--- src/rtl/widget_motion_sched.sv ---
// Frame-synchronous widget motion scheduler: on a due VBlank rising edge it
// issues one enable pulse slot per widget, then signals completion.
module widget_motion_sched #(
  parameter int NUM_WIDGETS = 4,
  parameter int FRAME_DIV_W = 4
) (
  input  logic                   CLK_100MHz,
  input  logic                   Reset,
  input  logic                   VBlank,
  input  logic [FRAME_DIV_W-1:0] frameDiv,
  input  logic                   run,
  input  logic                   stepReq,
  input  logic [NUM_WIDGETS-1:0] widgMask,
  output logic [NUM_WIDGETS-1:0] widgEn,
  output logic                   busy,
  output logic                   updateDone,
  output logic [15:0]            frameCount
);

  // idx must be able to hold NUM_WIDGETS itself, the "all slots issued" marker.
  localparam int IDX_W = $clog2(NUM_WIDGETS + 1);

  typedef enum logic [1:0] {
    IDLE  = 2'd0,
    ISSUE = 2'd1,
    DONE  = 2'd2
  } state_e;

  state_e                 state_q,        state_d;
  logic                   vb_prev_q,      vb_prev_d;
  logic                   step_prev_q,    step_prev_d;
  logic                   step_pending_q, step_pending_d;
  logic [FRAME_DIV_W-1:0] div_cnt_q,      div_cnt_d;
  logic [NUM_WIDGETS-1:0] mask_q,         mask_d;
  logic [IDX_W-1:0]       idx_q,          idx_d;
  logic [NUM_WIDGETS-1:0] widg_en_q,      widg_en_d;
  logic                   busy_q,         busy_d;
  logic                   update_done_q,  update_done_d;
  logic [15:0]            frame_count_q,  frame_count_d;

  logic vb_edge;
  logic step_edge;
  logic due;
  logic start;

  always_comb begin
    vb_edge   = VBlank  & ~vb_prev_q;
    step_edge = stepReq & ~step_prev_q;
    // A lowered frameDiv can leave the counter above it; >= recovers at once.
    due       = vb_edge && (div_cnt_q >= frameDiv);
    start     = due && (run || step_pending_q) && (state_q == IDLE);
  end

  always_comb begin
    // NOTE: every signal gets a default first so no path leaves it unassigned,
    // which would otherwise infer a latch.
    state_d        = state_q;
    vb_prev_d      = VBlank;
    step_prev_d    = stepReq;
    step_pending_d = step_pending_q;
    div_cnt_d      = div_cnt_q;
    mask_d         = mask_q;
    idx_d          = idx_q;
    widg_en_d      = '0;
    busy_d         = busy_q;
    update_done_d  = 1'b0;
    frame_count_d  = frame_count_q;

    if (vb_edge) begin
      div_cnt_d = due ? '0 : div_cnt_q + FRAME_DIV_W'(1);
    end

    // A fresh step edge wins over the clear, so it is never lost.
    if (start && !run) begin
      step_pending_d = 1'b0;
    end
    if (step_edge) begin
      step_pending_d = 1'b1;
    end

    unique case (state_q)
      IDLE: begin
        if (start) begin
          // Slot 0 is issued on the start edge so widget 0 fires the very next cycle.
          mask_d       = widgMask;
          widg_en_d[0] = widgMask[0];
          idx_d        = IDX_W'(1);
          busy_d       = 1'b1;
          state_d      = ISSUE;
        end
      end

      ISSUE: begin
        if (idx_q == IDX_W'(NUM_WIDGETS)) begin
          update_done_d = 1'b1;
          frame_count_d = frame_count_q + 16'd1;
          state_d       = DONE;
        end else begin
          for (int i = 0; i < NUM_WIDGETS; i++) begin
            if (idx_q == IDX_W'(i)) begin
              widg_en_d[i] = mask_q[i];
            end
          end
          idx_d = idx_q + IDX_W'(1);
        end
      end

      DONE: begin
        busy_d  = 1'b0;
        state_d = IDLE;
      end

      default: begin
        busy_d  = 1'b0;
        state_d = IDLE;
      end
    endcase
  end

  // Edge history resets high so a level already asserted at release is not an edge.
  always_ff @(posedge CLK_100MHz or negedge Reset) begin
    if (!Reset) begin
      state_q        <= IDLE;
      vb_prev_q      <= 1'b1;
      step_prev_q    <= 1'b1;
      step_pending_q <= 1'b0;
      div_cnt_q      <= '0;
      mask_q         <= '0;
      idx_q          <= '0;
      widg_en_q      <= '0;
      busy_q         <= 1'b0;
      update_done_q  <= 1'b0;
      frame_count_q  <= '0;
    end else begin
      // NOTE: non-blocking assignments so every flop samples pre-edge values.
      state_q        <= state_d;
      vb_prev_q      <= vb_prev_d;
      step_prev_q    <= step_prev_d;
      step_pending_q <= step_pending_d;
      div_cnt_q      <= div_cnt_d;
      mask_q         <= mask_d;
      idx_q          <= idx_d;
      widg_en_q      <= widg_en_d;
      busy_q         <= busy_d;
      update_done_q  <= update_done_d;
      frame_count_q  <= frame_count_d;
    end
  end

  always_ff @(posedge CLK_100MHz) begin
    assert ($onehot0(widg_en_q));
  end

  assign widgEn     = widg_en_q;
  assign busy       = busy_q;
  assign updateDone = update_done_q;
  assign frameCount = frame_count_q;

endmodule
--- config.mk ---
export PLATFORM = asap7
export DESIGN_NAME = widget_motion_sched
export DESIGN_NICKNAME = d
export VERILOG_FILES = /design/src/rtl/widget_motion_sched.sv
export SDC_FILE = /design/constraint.sdc
export NUM_CORES = 1
export LEC_CHECK = 0
export BUFFER_PORTS_ARGS = -buffer_cell BUFx2_ASAP7_75t_R
export CAP_MARGIN = 20
export CORE_UTILIZATION = 25
export CORNER = TC
export DETAILED_ROUTE_END_ITERATION = 16
export PLACE_DENSITY = 0.46
export RECOVER_POWER = 100
export SLEW_MARGIN = 20
export SYNTH_ARGS = -nofsm -noshare
export SYNTH_HDL_FRONTEND = slang
export SYNTH_SLANG_ARGS = --single-unit
--- constraint.sdc ---
# times in ps, capacitances in fF
create_clock -name CLK_100MHz -period 350 [get_ports CLK_100MHz]
set_input_delay 0 -clock CLK_100MHz [delete_from_list [all_inputs] [get_ports CLK_100MHz]]
set_output_delay 0 -clock CLK_100MHz [all_outputs]
set_load 10 [all_outputs]
; Yosys cells after proc, flatten, opt, wreduce, memory -nomap -nowiden
; Index checks and enable logic that the tools add are counted.
[totals]
latch_bits = 0
ram_bits = 0
word_cells = 64
n_memories = 0
rom_bits = 0
input_bits = 13
ff_bits = 38
[classes]
n_eq_ne = 8
n_addsub = 3
reduce_logical = 15
order_cmp = 1
n_shift = 0
bitwise = 5
n_mux = 21
div_mod_pow = 0
mul = 0
[ops]
columns = op, count
row1 = 16-bit by 1-bit adder with 16-bit output (second input constant), 1
row2 = 1-bit 2-to-1 mux, 10
row3 = 3-bit 2-to-1 mux, 3
row4 = 4-bit 2-to-1 mux, 2
row5 = 2-bit AND reduction, 4
row6 = 3-bit by 2-bit equality test with 1-bit output (second input constant), 2
row7 = 2-bit inequality test (second input constant), 3
row8 = 3-bit case mux with 2 select lines, 1
row9 = 4-bit by 1-bit adder with 4-bit output (second input constant), 1
row10 = 4-bit greater-or-equal comparator, 1
row11 = 1-bit logical AND, 4
row12 = 2-bit 2-to-1 mux, 2
row13 = 1-bit case mux with 2 select lines, 2
row14 = 2-bit case mux with 2 select lines, 1
row15 = 2-bit nonzero test, 2
row16 = 3-bit by 1-bit adder with 3-bit output (second input constant), 1
row17 = 3-bit by 1-bit equality test with 1-bit output (second input constant), 1
row18 = 3-bit equality test (second input constant), 1
row19 = 3-bit zero test, 1
row20 = 1-bit NOT, 3
row21 = 3-bit AND reduction, 1
row22 = 1-bit AND, 2
row23 = 2-bit by 1-bit equality test with 1-bit output (second input constant), 1
row24 = 2-bit zero test, 1
row25 = 2 further kinds, 2

; Depth between registers and ports, before layout
[logic_depth]
depth_word = 8
ltp_mapped = 6
ltp_nobuf = 5

; Worst setup path after synthesis
; Ideal clock, no wire load.
[synth_path]
path_type = reg-to-reg
from = register frame_count_q[4], in the netlist frameCount[4]
to = register frame_count_q[13], in the netlist frameCount[13]
arrival_time_ps = 281.1
synth_period_minus_slack_ps = 305.4
path_stages_with_launch = 7
setup_slack_ps = 44.6
cell_sequence = DFFASRHQNx1 -> OR4x1 -> OR4x1 -> OR5x1 -> BUFx3 -> OR4x1 -> AOI21x1
[synth_between]
elab_chain_cells = 1
[synth_lines]
columns = element, line
row1 = start: declaration, 39  ; logic [15:0] frame_count_q, frame_count_d;
row2 = start signal: assignment, 146  ; frame_count_q <= frame_count_d;
row3 = 16-bit by 1-bit adder with 16-bit output, 96  ; frame_count_d = frame_count_q + 16'd1;
; No other way between the ends.
; A chain may end at the register's enable or synchronous reset.

; Worst setup path after layout
[layout_path]
from = register idx_q[1]
to = register frame_count_q[7], in the netlist frameCount[7]
[layout_between]
elab_chain_cells = 2
[layout_lines]
columns = element, line
row1 = start: declaration, 35  ; logic [IDX_W-1:0] idx_q, idx_d;
row2 = start signal: assignment, 142  ; idx_q <= idx_d;
row3 = 3-bit equality test, 94  ; if (idx_q == IDX_W'(NUM_WIDGETS)) begin
row4 = 2-bit AND reduction (no source line), --
; No other way between the ends.

==> impl_metrics.json <==
{
  "layout.cell_area.non_filler_um2": 34.7,
  "max-clock-path-buffers": 2,
  "ctsResizeCount": 0,
  "period_needed_ps": 325,
  "die_height_um": 12.2,
  "finish.net_count": 287,
  "layout_cell_share_with_drive_strength_beyond_1_pct": 35.3,
  "post-cts-setup-buffer-count": 0,
  "detailroute.via_count": 1798,
  "cts_tree": "done",
  "yosys.area_share.xor_xnor_pct": 8.31,
  "whs_ps": 7.44,
  "clock_power_share_pct": 15.7,
  "place_congestion": 0.538,
  "power.switching_fraction_pct": 40.1,
  "combinationalPowerShare_pct": 43.4,
  "drt-initial-drc-count": 30,
  "rsz0062_at_grt": "false",
  "ys_ff_latch": 38,
  "syn-cell-area_um2": 25.8,
  "power_frac_seq_pct": 40.9,
  "initial_utilization_pct": 25.6,
  "netlist_instances": 167,
  "worst_reg2reg_setup_slack_ps": 25,
  "placed_cell_area_um2": 32.2,
  "grt_use_total_pct": 3.99,
  "design.core.area_um2": 101,
  "worstSkewPairLatency_ps": 54,
  "ant_nets": 0,
  "timing_worst_slew_pin_value_ps": 153,
  "tritoncts.num_buffers": 5,
  "place.port_buffers": 34,
  "synthesis.yosys.warnings": 1,
  "netlist-cell-type-count": 27,
  "drtPass1Iterations": 3,
  "wirelength_m2_um": 188,
  "layout.cells.most_common_list": "71 x BUFx2_ASAP7_75t_R, 38 x DFFASRHQNx1_ASAP7_75t_R, 38 x TIEHIx1_ASAP7_75t_R, 36 x INVx1_ASAP7_75t_R, 13 x AO21x1_ASAP7_75t_R",
  "worst_r2r_path_depth": 5,
  "total_switching_power_uw": 161,
  "m3_length_um": 228,
  "yosysTopAreaCell": "DFFASRHQNx1_ASAP7_75t_R",
  "h-tree-depth": 2,
  "finalHoldViolations": 0,
  "route.final.wire_length_um": 469,
  "worstPathArrival_ps": 359,
  "static-leakage-power_uw": 0.0231,
  "regToRegEndpoint": "frameCount[7]$_DFFE_PN0P_",
  "avgRoutedWirePerCell_um": 1.34,
  "die_footprint_um2": 148,
  "io_pins": 35,
  "holdCritStartpoint": "frameDiv[3]",
  "power.density_nw_per_um2": 11600,
  "synth.area.top_cells": "DFFASRHQNx1_ASAP7_75t_R 56%, INVx1_ASAP7_75t_R 5.9%, AO21x1_ASAP7_75t_R 4.4%",
  "finalSetupViolCount": 0,
  "cap_viol_max_count": 0,
  "synthToLayoutAreaGrowth_pct": 34.6,
  "maxSlewViolCount": 0,
  "syn-mean-instance-area_um2": 0.154,
  "crit_required_ps": 385,
  "worstReg2RegStart": "idx_q[1]$_DFFE_PN0P_",
  "clockRootBuffer": "BUFx2_ASAP7_75t_R",
  "final_common_cell": "BUFx2_ASAP7_75t_R",
  "routed_via_density": 5.15,
  "antenna_cells": 0,
  "synthAdderAreaFrac_pct": 0,
  "routed-wl-m4_um": 31,
  "grt_first_pass_wirelength_um": 771,
  "netlist.area_leader.share_pct": 55.9,
  "timing.hold.worst_path_depth": 5,
  "detailed_place_hpwl_um": 349,
  "fin_crit_sh_pct": 92.8,
  "die_x_extent_um": 12.2,
  "synth_comb_area_leader": "simple AND/OR/NAND/NOR gates",
  "global_route.overflow_total": 0,
  "setup.worst_path.start_class": "flip-flop",
  "core.rowCount": 37,
  "synth_compound_gate_area_share_pct": 10.4,
  "first_global_vias": 1768,
  "worst_setup_path_end_kind": "flip-flop",
  "fin_setup_tns_ps": 0,
  "detail_route.drc_violations": 0,
  "finish.utilization_pct": 34.4,
  "pin_count_of_the_biggest_net_entering_global_routing": 37,
  "worst_hold_path_type": "input pin to flip-flop",
  "synthSimpleGateAreaFrac_pct": 18.4,
  "p_int_uw": 241,
  "max_freq_ghz": 3.08,
  "slew_headroom_pct": 52.2,
  "path_clk_slew_ps": 37,
  "outcome": "finished, final reports clean",
  "numClockSinks": 38,
  "worst_ir_drop_vdd_uv": 2830,
  "timing.setup.critical_path_class": "flip-flop to flip-flop",
  "seq_area_frac_synth_pct": 55.9,
  "fin_skew_ps": 5.86,
  "whs_endpoint": "step_pending_q$_DFFE_PN0P_",
  "worstPathMaxFanout": 7
}
## power groups by stage
stage / combinational [µW] / clock (µW) / sequential, µW
floorplan: 137 / 0 / 165
global placement: 163 / 0 / 168
detailed placement: 163 / 0 / 168
CTS: 175 / 65.0 / 165
global route: 182 / 67.9 / 167
finish: 174 / 63.0 / 164
## worst max-delay path, cell delays in order, from the launching register on
cell,delay [ps]
DFFASRHQNx1_ASAP7_75t_R,79
INVx1_ASAP7_75t_R,35
OR5x1_ASAP7_75t_R,58
OR4x1_ASAP7_75t_R,61
OR5x1_ASAP7_75t_R,58
XNOR2x1_ASAP7_75t_R,14
## metrics by stage
stage          total power (µW)  cells  worst slack, ps
4_1_cts                     406    349             36.8
5_1_grt                     417    349             15.5
3_5_place_dp                332    314             39.7
3_3_place_gp                331    314             42.8
2_1_floorplan               302    204             44.6
6_report                    402    349             25.3
## sequential cells by signal (all words and copies together) (netlist names)
| name | count |
|---|---|
| busy | 1 |
| div_cnt_q | 4 |
| frameCount | 16 |
| idx_q | 3 |
| mask_q | 4 |
| state_q | 2 |
| step_pending_q | 1 |
| step_prev_q | 1 |
| updateDone | 1 |
| vb_prev_q | 1 |
| widgEn | 4 |
## logic make-up (layout without fill, tap and decap cells)
logic type	Yosys count	count (layout)
compound gates	26	26
simple gates	51	51
buf+inv	38	109
flops	38	38
xor+xnor	13	13
other cells	1	38
## synth_stat cells
library cell and n:
OR4x1_ASAP7_75t_R 8, NAND2x1_ASAP7_75t_R 6, BUFx2_ASAP7_75t_R 1, XNOR2x2_ASAP7_75t_R 7, AOI21x1_ASAP7_75t_R 2, AND2x2_ASAP7_75t_R 10
OAI22x1_ASAP7_75t_R 1, AO21x1_ASAP7_75t_R 13, BUFx3_ASAP7_75t_R 1, OR3x1_ASAP7_75t_R 7, OR5x1_ASAP7_75t_R 3, OA211x2_ASAP7_75t_R 2
DFFASRHQNx1_ASAP7_75t_R 38, XNOR2x1_ASAP7_75t_R 4, AO22x1_ASAP7_75t_R 2, OA21x2_ASAP7_75t_R 2, AND3x1_ASAP7_75t_R 7, NOR2x1_ASAP7_75t_R 5
TIEHIx1_ASAP7_75t_R 1, OR4x2_ASAP7_75t_R 1, OR2x2_ASAP7_75t_R 1, INVx1_ASAP7_75t_R 35, AO32x1_ASAP7_75t_R 1, XOR2x2_ASAP7_75t_R 2
AND4x1_ASAP7_75t_R 3, OAI21x1_ASAP7_75t_R 3, INVx3_ASAP7_75t_R 1
## timing repair
| item | 4_1_cts | 5_1_grt |
|---|---|---|
| hold buffers | 27 | 0 |
| endpoints found under the setup margin | 0 | 0 |
| hold endpoints to repair | 44 | 0 |
## worst max-delay path by stage
stage	slack, ps	startpoint	end
global placement	43	frameCount[5]$_DFFE_PN0P_	frameCount[13]$_DFFE_PN0P_
CTS	37	idx_q[1]$_DFFE_PN0P_	frameCount[13]$_DFFE_PN0P_
detailed placement	40	idx_q[1]$_DFFE_PN0P_	frameCount[13]$_DFFE_PN0P_
global route	16	idx_q[1]$_DFFE_PN0P_	frameCount[13]$_DFFE_PN0P_
floorplan	45	frameCount[4]$_DFFE_PN0P_	frameCount[13]$_DFFE_PN0P_
finish	25	idx_q[1]$_DFFE_PN0P_	frameCount[7]$_DFFE_PN0P_
## metal layers
layer	track usage (%)	up-vias	share of wire (%)
M7	0	-	0
M2	8.41	991	40
M4	1.53	22	6.6
M5	1.81	0	4.3
M3	7.86	73	49
M1	-	712	-
M6	0	0	0
## cell type report
| cell class | instances | area (µm²) |
|---|---|---|
| tie cells | 38 | 1.66 |
| fillers | 541 | 66.2 |
| flip-flops and latches | 38 | 14.4 |
| well taps | 74 | 2.16 |
| clock buffers | 7 | 0.510 |
| multi-input cells | 90 | 9.55 |
| inverters | 36 | 1.57 |
| clock inverters | 1 | 0.0729 |
| repair buffers | 65 | 4.75 |
(Power assumes the default switching activity.)
